$ cat src/rtl/descrambler.sv
`default_nettype none
// ============================================================================
//  Module   : descrambler
//  Purpose  : Serial x^7+x^4+1 frame descrambler. The first seven received
//             bits seed the LFSR, the rest of SERVICE is checked for zeros,
//             and the following Length bits are emitted as descrambled data.
//  Revision : 1.0 - initial release
// ============================================================================
module descrambler #(
    parameter int LEN_WIDTH    = 16,
    parameter int SERVICE_BITS = 16
) (
    input  logic                 clk,
    input  logic                 rst,
    input  logic                 i_start,
    input  logic [LEN_WIDTH-1:0] i_length,
    input  logic                 i_input,
    input  logic                 i_input_valid,
    output logic                 o_output,
    output logic                 o_output_valid,
    output logic                 o_busy,
    output logic                 o_done,
    output logic                 o_service_err
);

    localparam int                   c_SEED_BITS = 7;
    localparam int                   c_SVC_W     = $clog2(SERVICE_BITS + 1);
    localparam logic [c_SVC_W-1:0]   c_SEED_LAST = c_SVC_W'(c_SEED_BITS - 1);
    localparam logic [c_SVC_W-1:0]   c_SVC_LAST  = c_SVC_W'(SERVICE_BITS - 1);
    localparam logic [c_SVC_W-1:0]   c_SVC_ONE   = c_SVC_W'(1);
    localparam logic [LEN_WIDTH-1:0] c_LEN_ONE   = LEN_WIDTH'(1);

    localparam logic [1:0] c_IDLE    = 2'd0;
    localparam logic [1:0] c_SEED    = 2'd1;
    localparam logic [1:0] c_SERVICE = 2'd2;
    localparam logic [1:0] c_DATA    = 2'd3;

    logic [1:0]           r_state,     w_state_nxt;
    logic [6:0]           r_sreg,      w_sreg_nxt;
    logic [c_SVC_W-1:0]   r_svc_cnt,   w_svc_cnt_nxt;
    logic [LEN_WIDTH-1:0] r_cnt,       w_cnt_nxt;
    logic [LEN_WIDTH-1:0] r_len,       w_len_nxt;
    logic                 r_out,       w_out_nxt;
    logic                 r_out_valid, w_out_valid_nxt;
    logic                 r_done,      w_done_nxt;
    logic                 r_svc_err,   w_svc_err_nxt;

    logic                 w_key;
    logic                 w_desc;
    logic                 w_last_data;

    assign w_key       = r_sreg[6] ^ r_sreg[3];
    assign w_desc      = i_input ^ w_key;
    // Counting from zero and comparing against Length-1 keeps the counter
    // below Length, so the full-scale Length never wraps it.
    assign w_last_data = (r_cnt == (r_len - c_LEN_ONE));

    always_comb begin
        w_state_nxt     = r_state;
        w_sreg_nxt      = r_sreg;
        w_svc_cnt_nxt   = r_svc_cnt;
        w_cnt_nxt       = r_cnt;
        w_len_nxt       = r_len;
        w_out_nxt       = r_out;
        w_out_valid_nxt = 1'b0;
        w_done_nxt      = 1'b0;
        w_svc_err_nxt   = r_svc_err;

        if (i_start) begin
            w_state_nxt   = c_SEED;
            w_len_nxt     = i_length;
            w_cnt_nxt     = '0;
            w_svc_cnt_nxt = '0;
            w_svc_err_nxt = 1'b0;
        end else if (i_input_valid) begin
            case (r_state)
                c_SEED: begin
                    w_sreg_nxt    = {r_sreg[5:0], i_input};
                    w_svc_cnt_nxt = r_svc_cnt + c_SVC_ONE;
                    if (r_svc_cnt == c_SEED_LAST) begin
                        w_state_nxt = c_SERVICE;
                    end
                end
                c_SERVICE: begin
                    w_sreg_nxt    = {r_sreg[5:0], w_key};
                    w_svc_cnt_nxt = r_svc_cnt + c_SVC_ONE;
                    if (w_desc) begin
                        w_svc_err_nxt = 1'b1;
                    end
                    if (r_svc_cnt == c_SVC_LAST) begin
                        if (r_len != '0) begin
                            w_state_nxt = c_DATA;
                        end else begin
                            w_state_nxt = c_IDLE;
                            w_done_nxt  = 1'b1;
                        end
                    end
                end
                c_DATA: begin
                    w_sreg_nxt      = {r_sreg[5:0], w_key};
                    w_out_nxt       = w_desc;
                    w_out_valid_nxt = 1'b1;
                    if (w_last_data) begin
                        w_state_nxt = c_IDLE;
                        w_done_nxt  = 1'b1;
                    end else begin
                        w_cnt_nxt = r_cnt + c_LEN_ONE;
                    end
                end
                default: begin
                    w_state_nxt = r_state;
                end
            endcase
        end
    end

    always_ff @(posedge clk) begin
        if (rst) begin
            r_state     <= c_IDLE;
            r_sreg      <= '0;
            r_svc_cnt   <= '0;
            r_cnt       <= '0;
            r_len       <= '0;
            r_out       <= 1'b0;
            r_out_valid <= 1'b0;
            r_done      <= 1'b0;
            r_svc_err   <= 1'b0;
        end else begin
            r_state     <= w_state_nxt;
            r_sreg      <= w_sreg_nxt;
            r_svc_cnt   <= w_svc_cnt_nxt;
            r_cnt       <= w_cnt_nxt;
            r_len       <= w_len_nxt;
            r_out       <= w_out_nxt;
            r_out_valid <= w_out_valid_nxt;
            r_done      <= w_done_nxt;
            r_svc_err   <= w_svc_err_nxt;
        end
    end

    assign o_output       = r_out;
    assign o_output_valid = r_out_valid;
    assign o_busy         = (r_state != c_IDLE);
    assign o_done         = r_done;
    assign o_service_err  = r_svc_err;

endmodule
`default_nettype wire

$ cat config.mk
export PLATFORM = ihp-sg13g2
export DESIGN_NAME = descrambler
export DESIGN_NICKNAME = d
export VERILOG_FILES = /design/src/rtl/descrambler.sv
export SDC_FILE = /design/constraint.sdc
export NUM_CORES = 1
export LEC_CHECK = 0
export BUFFER_PORTS_ARGS = -buffer_cell sg13g2_buf_2
export CAP_MARGIN = 20
export CORE_MARGIN = 18
export CORE_UTILIZATION = 55
export DETAILED_ROUTE_END_ITERATION = 16
export PLACE_DENSITY = 0.76
export SLEW_MARGIN = 10
export SYNTH_ARGS = -nofsm -noshare
export SYNTH_HDL_FRONTEND = slang
export SYNTH_SLANG_ARGS = --single-unit
$ cat constraint.sdc
create_clock -name clk -period 2.8 [get_ports clk]
set_input_delay 0.42 -clock clk [delete_from_list [all_inputs] [get_ports clk]]
set_output_delay 0.42 -clock clk [all_outputs]
set_load 0.005 [all_outputs]
==> results of run 1 <==
==> cells by family (layout without fill, tap and decap cells) <==
logic type                count (synthesis)  count (layout)  share of synthesized area, %
AOI/OAI and AO/OA                        70              70                          12.8
xor gates and xnor gates                 24              24                          6.50
buffers and inverters                    28              71                          5.11
muxes                                     7               7                          2.37
DFF                                      50              50                          45.7
other                                     1              50                         0.135
and+or+nand+nor                         158             158                          27.4
==> final cells by class <==
type,count,share of cell area [%]
Multi-Input combinational cell,259,43.6
Tie cell,50,6.01
Sequential cell,50,40.6
Inverter,12,1.08
Timing Repair Buffer,44,6.04
Clock inverter,6,0.541
Clock buffer,9,2.16
==> final timing paths <==
check / startpoint / end / slack, ns / cells past startpoint
max reg2reg: r_len[4] / r_cnt[3] / 0.77 / 10
min: o_service_err / o_service_err / 0.29 / 2
min reg2reg: o_service_err / o_service_err / 0.29 / 2
max: r_len[4] / r_cnt[3] / 0.77 / 10
==> sequential cells by signal, indices dropped and copies added, names as in the netlist, 2 cells and up <==
name / cells
r_sreg: 7
r_state: 2
r_cnt: 16
r_svc_cnt: 5
r_len: 16
==> power groups by stage <==
stage                     clock network, mW  registers [mW]  logic (mW)
after global placement                    0            1.00      0.0986
after floorplan                           0           0.998      0.0752
after detailed placement                  0            1.00       0.100
after global routing                  0.321           0.987       0.115
after CTS                             0.293           0.987       0.101
final                                 0.278           0.988       0.102
==> routing by layer <==
| metal | vias up | global-route usage [%] | routed length [um] |
|---|---|---|---|
| Metal3 | 44 | 10.4 | 3450 |
| Metal2 | 1066 | 17.8 | 4730 |
| Metal4 | 0 | 0 | 204 |
| Metal1 | 1322 | - | - |
| Metal5 | - | 0 | 0 |
==> cells in the final DEF (no fill, tap or decap) <==
master and n:
or3_2 1, or3_1 11, nor2_1 28, tiehi 50
a21o_1 2, xnor2_1 15, buf_1 19, nand4_1 7
or2_1 4, or4_1 1, nor3_1 7, o21ai_1 20
inv_1 18, dfrbpq_1 50, nand2_1 36, buf_4 9
a21oi_2 3, a21oi_1 38, nand2b_1 26, mux2_1 7
nor4_1 3, nor3_2 1, buf_2 25, and2_1 6
nor2b_1 7, and3_1 4, nand3_1 7, nand3b_1 6
xor2_1 9, nor4_2 3, a22oi_1 3, a221oi_1 4
==> through the flow <==
| stage | total power [mW] | cell area [um2] | std cells | hold slack (ns) |
|---|---|---|---|---|
| floorplan | 1.07 | 5720 | 387 | 0.269 |
| global placement | 1.10 | 5870 | 415 | 0.273 |
| detailed placement | 1.10 | 5870 | 415 | 0.281 |
| CTS | 1.38 | 6030 | 430 | 0.294 |
| global route | 1.42 | 6030 | 430 | 0.310 |
| finish | 1.37 | 6030 | 430 | 0.293 |
==> critical path, delay by kind of cell, from the launching register on <==
kind | cells | cell delay [ns]
multiplexers | 1 | 0.18
AND/OR/NAND/NOR | 4 | 0.86
AO/OA/AOI/OAI | 3 | 0.34
buffers and inverters | 2 | 0.30
flip-flops | 1 | 0.23
==> metrics.cfg, run 1 <==
[critical_path]
critPathKind=reg -> reg
max_stage_delay_ns=0.27
worstPathArrival_ns=2.14
end_kind=flop
cp_common_cell=buf_1
crit_path_cell_trace=nor4_2, nand4_1, mux2_1, a22oi_1, nor4_1, a21o_1, buf_1, buf_1, or3_1, a21oi_1
critPathMaxFanout=8
cpMaxStageDelayCell=nor4_2
required_ns=2.91
cp-start-kind=flop

[route]
first_pass_iters=4
wire_per_inst_um=19.5
drtIter0Drc=129
drc=0
viasPerCell=5.66
wirelength_um=8380
ant_nets=0
vias=2432

[placement]
gp_congestion=0.489
hpwl_um=6730
portBuffers=25
dp_slack_ns=0.790

[global_routing]
grt_usage_pct=6.83
grt_pass1_wl_um=14100
antenna_found_initial=0
grt_max_degree=9
overflow=0
grt_pass1_vias=2450

[timing]
finalSetupViolations=0
slew_viol_final=0
finalCriticalPeriod_ns=2.03
drv_fanout=0
relSlewSlack_pct=90.2
setup_slack_ns=0.774
finalCritPeriodShare_pct=72.4
timing.clock.skew_ns=0.00277
finalHoldViolCount=0
tightest_slew_ns=0.245
fmax_ghz=0.494
rsz0062_at_grt=no
setup_tns_ns=0

[clock_network]
clk_latency_ns=0.23
htreeDepth=3
cts-resized-gates=0
cts_setup_buffers=0
cts_tree=done
postCtsHoldBufs=0
clkSinkCount=50
cts_inserted_buffers=9
clk_pin_slew_worst_paths_ns=0.05
clockBufferDepth=2
cts-root-buf=buf_4

[layout]
area_growth_pct=12.6
fillers=494
antenna_cells=0
ff_latch_area_um2=2450
layout-drive-gt1-share_pct=9.77
fin_util_pct=64.9
multi_input_area_um2=2630
layout.nets=447

[floorplan]
dieArea_um2=18100
taps=0
die_y_um=135
io_pins=26
initial_utilization_pct=57.6
core_area_um2=9300
die_w_um=135
rows=25

[worst_hold_path]
hold_class=reg -> reg

[logic_synthesis]
synth_ff_type=dfrbpq_1
syn_inst=338
ys_ff_latch=50
synth_common_cells=dfrbpq_1 (50), a21oi_1 (38), nand2_1 (36)
syn_area_per_cell_um2=15.9
synth_top_area_share_pct=45.7
synth_area_leaders=dfrbpq_1 (46%), a21oi_1 (6.4%), nand2_1 (4.9%)
synth_most_common_cell=dfrbpq_1
synth_top_cell_by_area=dfrbpq_1
syn_area_um2=5360
yosys_warnings=1
synth_cell_types=32
synth-seq-area-share_pct=45.7

[pwr]
p_sw_mw=0.219
switching_share_pct=16.0
internal-power_mw=1.15
p_clk_share_pct=20.3
pwr-share-comb_pct=7.5
power_density_nw_per_um2=227
p_leak_nw=224
pwr-share-seq_pct=72.2
vdd_drop_max_mv=2.41

[run_status]
status=completed

[job]
drv_cap=0

Power figures use the tool's default switching activity.
==> inputs of run 2 (changes only) <==
--- a/config.mk
+++ b/config.mk
@@ -8,9 +8,9 @@
 export BUFFER_PORTS_ARGS = -buffer_cell sg13g2_buf_2
 export CAP_MARGIN = 20
 export CORE_MARGIN = 18
-export CORE_UTILIZATION = 55
+export CORE_UTILIZATION = 54
 export DETAILED_ROUTE_END_ITERATION = 16
-export PLACE_DENSITY = 0.76
+export PLACE_DENSITY = 0.78
 export SLEW_MARGIN = 10
 export SYNTH_ARGS = -nofsm -noshare
 export SYNTH_HDL_FRONTEND = slang
==> constraint.sdc (replaced) <==
create_clock -name clk -period 1.7 [get_ports clk]
set_input_delay 0.255 -clock clk [delete_from_list [all_inputs] [get_ports clk]]
set_output_delay 0.255 -clock clk [all_outputs]
set_load 0.005 [all_outputs]
==> metrics.cfg, run 2 (synthesis gave the netlist of run 1 again) <==
[run_status]
status=finished, violations left
violations=negative setup slack

[job]
drv_cap=0  ; unchanged

[placement]
gp_congestion=0.481  ; -1.8%
hpwl_um=6390  ; -5.0%
portBuffers=25  ; unchanged
dp_slack_ns=-0.0368  ; -0.827 ns

[route]
metal4_length_um=131  ; -36%
wire_per_inst_um=18.2  ; -6.9%
ant_nets=0  ; unchanged
route.metal3.wl_um=3650  ; +6.0%
viasPerCell=5.34  ; -5.6%
vias=2450  ; +0.74%
wirelength_um=8330  ; -0.58%
drtIter0Drc=116  ; -10%
drt-metal2-wl_um=4550  ; -3.8%
first_pass_iters=4  ; unchanged
highest_layer=Metal4
drc=0  ; unchanged

[critical_path]
crit_start=r_len[3]
r2r_slack_ns=-0.03  ; -0.80 ns
timing.rr.start=r_len[3]
critPathMaxFanout=8  ; unchanged
worstPathArrival_ns=1.84  ; -0.30 ns
cp-start-kind=flop
required_ns=1.81  ; -1.10 ns
critPathKind=reg -> reg
end_kind=flop

[timing]
timing.clock.skew_ns=0.00528  ; +0.00251 ns
slew_viol_final=0  ; unchanged
relSlewSlack_pct=84.5  ; -5.7 points
fmax_ghz=0.578  ; +17%
finalCriticalPeriod_ns=1.73  ; -0.297 ns
finalHoldViolCount=0  ; unchanged
tightest_slew_ns=0.389  ; +0.144 ns
rsz0062_at_grt=yes
finalCritPeriodShare_pct=102  ; +29 points
setup_slack_ns=-0.0290  ; -0.803 ns
drv_fanout=0  ; unchanged
setup_tns_ns=-0.0349  ; -0.0349 ns
finalSetupViolations=4  ; +4

[clock_network]
cts_tree=done
clk_latency_ns=0.23  ; about the same
clkSinkCount=50  ; unchanged
postCtsHoldBufs=0  ; unchanged
htreeDepth=3  ; unchanged
clk_pin_slew_worst_paths_ns=0.05  ; about the same
cts-root-buf=buf_4
cts_inserted_buffers=9  ; unchanged
clockBufferDepth=2  ; unchanged

[pwr]
p_leak_nw=239  ; +6.4%
power_density_nw_per_um2=360  ; +59%
vdd_drop_max_mv=13.6  ; +470%

[layout]
top_regs=r_cnt: 16 flops, r_len: 16 flops, r_sreg: 7 flops
layout.nets=476  ; +6.5%
antenna_cells=0  ; unchanged
final_common_cell=tiehi
fillers=506  ; +2.4%
area_growth_pct=18.2
layout-drive-gt1-share_pct=12.9  ; +3.1 points
most-common-layout-cells=tiehi (50), dfrbpq_1 (49), a21oi_1 (38), nand2_1 (36)

[global_routing]
grt_pass1_vias=2532  ; +3.3%
grt_usage_pct=6.57  ; -0.26 points
antenna_found_initial=0  ; unchanged
grt_pass1_wl_um=13800  ; -1.9%
overflow=0  ; unchanged
grt_max_degree=9  ; unchanged

[floorplan]
core_area_um2=9770  ; +5.0%
die_y_um=136  ; +0.68%
rows=26  ; +4.0%
dieArea_um2=18400  ; +1.4%
io_pins=26  ; unchanged
taps=0  ; unchanged
initial_utilization_pct=54.9  ; -2.8 points
die_w_um=136  ; +0.68%

[worst_hold_path]
hold_class=in -> reg
hold_start=i_length[0]

-- run 2: changes by cell type in the layout (fill, tap and decap cells not counted), sizes merged --
cell and delta:
buf +29
-- run 2: metal layers --
metal	GRT usage, %	up-vias
Metal2	16.2	1043
Metal3	10.7	23
Metal4	0	0
Metal5	0	-
Metal1	-	1384
-- run 2: power breakdown --
group	switching (mW)	internal [mW]
logic	0.105	0.0916
registers	0.0113	1.61
clock network	0.254	0.206
-- run 2: worst max-delay path: stages, from the launching register on --
cell	delay, ns
dfrbpq_1	0.19
nor4_2	0.21
buf_2	0.14
nand3b_1	0.12
mux2_1	0.15
a221oi_1	0.14
a221oi_1	0.07
a21o_1	0.17
buf_8	0.10
nor4_2	0.14
mux2_1	0.19
-- run 2: per-stage QoR --
stage               utilization (%)  hold WS [ns]  std cells  total power, mW  cell area [um2]
finish                         64.9         0.195        459             2.28             6330
global route                   64.9         0.166        459             2.37             6330
CTS                            64.4         0.181        458             2.29             6290
detailed placement             62.2         0.283        436             1.83             6070
global placement               62.2         0.275        436             1.82             6070
floorplan                         -         0.269        387             1.77             5730
-- run 2: what timing repair did --
item                                    4_1_cts  5_1_grt
endpoints found under the setup margin       13       19
pin swaps                                     4       14
resized for setup                             1       10
setup buffers                                 7        2
hold endpoints to repair                      0        0
-- run 2: final cells by class --
| cell class | count | area (um2) | share of cell area [%] |
|---|---|---|---|
| Clock inverter | 6 | 32.7 | 0.516 |
| Sequential cell | 50 | 2450 | 38.7 |
| Multi-Input combinational cell | 259 | 2650 | 41.8 |
| Timing Repair Buffer | 73 | 642 | 10.1 |
| Clock buffer | 9 | 131 | 2.06 |
| Inverter | 12 | 65.3 | 1.03 |
| Tie cell | 50 | 363 | 5.73 |
-- run 2: final timing paths --
path / end / depth (start not counted)
worst max-delay path: r_cnt[14] / 10
worst min register to register: o_service_err / 2
worst min-delay path: r_len[0] / 3
worst max register to register: r_cnt[14] / 10
==> inputs of run 3 (changes only) <==
--- a/config.mk
+++ b/config.mk
@@ -11,6 +11,7 @@
 export CORE_UTILIZATION = 54
 export DETAILED_ROUTE_END_ITERATION = 16
 export PLACE_DENSITY = 0.78
+export SKIP_CTS_REPAIR_TIMING = 1
 export SLEW_MARGIN = 10
 export SYNTH_ARGS = -nofsm -noshare
 export SYNTH_HDL_FRONTEND = slang
==> constraint.sdc (replaced) <==
create_clock -name clk -period 1.5 [get_ports clk]
set_input_delay 0.225 -clock clk [delete_from_list [all_inputs] [get_ports clk]]
set_output_delay 0.225 -clock clk [all_outputs]
set_load 0.005 [all_outputs]
==> metrics.cfg, run 3 (synthesis gave the netlist of run 1 again) <==
[run_status]
status=finished, violations left
violations=negative setup slack

[route]
route.metal3.wl_um=3670  ; +0.49%
drc=0  ; unchanged
metal4_length_um=84  ; -36%
ant_nets=0  ; unchanged
wirelength_um=8520  ; +2.2%
wire_per_inst_um=18.2  ; about the same
first_pass_iters=4  ; unchanged
drtIter0Drc=126  ; +8.6%
viasPerCell=5.34  ; about the same
drt-metal2-wl_um=4760  ; +4.7%
vias=2505  ; +2.2%

[placement]
hpwl_um=6680  ; +4.4%
dp_slack_ns=-0.179  ; -0.142 ns
portBuffers=25  ; unchanged
gp_congestion=0.475  ; -1.2%
dp.cells=452  ; +3.7%

[clock_network]
clk_latency_ns=0.23  ; about the same
cts_inserted_buffers=9  ; unchanged
htreeDepth=3  ; unchanged
clk_pin_slew_worst_paths_ns=0.05  ; about the same
cts-root-buf=buf_4
clockBufferDepth=2  ; unchanged
clkSinkCount=50  ; unchanged
cts_tree=done

[pwr]
power.total_mw=2.60  ; +14%
power_density_nw_per_um2=404  ; +12%
p_leak_nw=235  ; -1.7%
vdd_drop_max_mv=4.94  ; -64%

[layout]
area_growth_pct=20.0
most-common-layout-cells=tiehi (50), buf_1 (49), dfrbpq_1 (48), nand2_1 (36), a21oi_1 (33)
top_regs=r_cnt: 16 flops, r_len: 16 flops, r_sreg: 7 flops
antenna_cells=0  ; unchanged
layout.nets=485  ; +1.9%
final_cell_count_no_fill=469  ; +2.2%
layout-drive-gt1-share_pct=13.2  ; +0.37 points
final_common_cell=tiehi

[timing]
setup_slack_ns=-0.142  ; -0.113 ns
timing.clock.skew_ns=0.00740  ; +0.00212 ns
tightest_slew_ns=0.331  ; -0.0577 ns
fmax_ghz=0.609  ; +5.3%
drv_fanout=0  ; unchanged
finalCritPeriodShare_pct=109  ; +7.8 points
finalHoldViolCount=0  ; unchanged
slew_viol_final=0  ; unchanged
holdWs_ns=0.165  ; -0.0293 ns
finalSetupViolations=19  ; +15
finalCriticalPeriod_ns=1.64  ; -0.0870 ns
setup_tns_ns=-1.86  ; -1.82 ns
rsz0062_at_grt=yes
relSlewSlack_pct=86.8  ; +2.3 points

[floorplan]
initial_utilization_pct=54.9  ; unchanged
rows=26  ; unchanged
die_w_um=136  ; unchanged
die_y_um=136  ; unchanged
taps=0  ; unchanged
io_pins=26  ; unchanged
dieArea_um2=18400  ; unchanged
core_area_um2=9770  ; unchanged

[global_routing]
grt_pass1_wl_um=14500  ; +5.1%
grt_usage_pct=6.93  ; +0.36 points
antenna_found_initial=0  ; unchanged
grt_pass1_vias=2618  ; +3.4%
grt_max_degree=9  ; unchanged
overflow=0  ; unchanged

[critical_path]
worstRegToRegCells=9  ; -1
worstPathArrival_ns=1.77  ; -0.07 ns
critPathMaxFanout=8  ; unchanged
end_kind=flop
r2r_slack_ns=-0.14  ; -0.11 ns
cp-start-kind=flop
critPathKind=reg -> reg
required_ns=1.62  ; -0.19 ns
r2r_end=r_cnt[15]
timing.rr.start=r_len[5]

[worst_hold_path]
whs_path_depth=3  ; unchanged
hold_class=in -> reg
hold_start=i_length[15]
min_to=r_len[15]

[job]
drv_cap=0  ; unchanged

==> run 3: cell types whose count changed in the layout (fill, tap and decap cells not counted), sizes merged <==
cell	change
buf	+10
==> run 3: worst max path at each step <==
stage / from / endpoint
floorplan: r_len[1] / r_cnt[14]
CTS: r_len[4] / r_cnt[3]
detailed placement: r_len[4] / r_cnt[3]
finish: r_len[5] / r_cnt[15]
global placement: r_len[3] / r_cnt[4]
global route: r_len[1] / r_cnt[15]
==> run 3: area by class of cell <==
class                   count  area (um2)
inverters                  12        65.3
multi-input cells         259        2680
repair buffers             82         700
flip-flops and latches     50        2450
clock buffers              10         138
clock inverters             6        32.7
tie cells                  50         363
fillers                   506        3330
==> run 3: per-layer routing <==
layer | global-route usage, % | part of all wire [%] | vias to the layer above
Metal5 | 0 | 0 | -
Metal4 | 0 | 0.99 | 0
Metal3 | 11.1 | 43 | 24
Metal2 | 17.3 | 56 | 1077
Metal1 | - | - | 1404
==> run 3: report_power, final <==
group / switching [mW] / internal [mW]
sequential: 0.0125 / 1.83
clock: 0.296 / 0.241
combinational: 0.118 / 0.106
total: 0.427 / 2.17
==> run 3: metrics by stage <==
stage               util [%]  cell area, um2
finish                  65.8            6430
global route            65.8            6430
CTS                     65.2            6370
detailed placement      63.5            6200
global placement        63.5            6200
floorplan                  -            5730
==> run 3: critical path, stage by stage, from the launching register on <==
cell and delay (ns):
dfrbpq_1 0.19, nor4_2 0.23, nand4_1 0.24, mux2_1 0.17, a22oi_1 0.10, nor4_2 0.06, a21o_2 0.19, buf_8 0.11
nor3_2 0.08, mux2_1 0.18
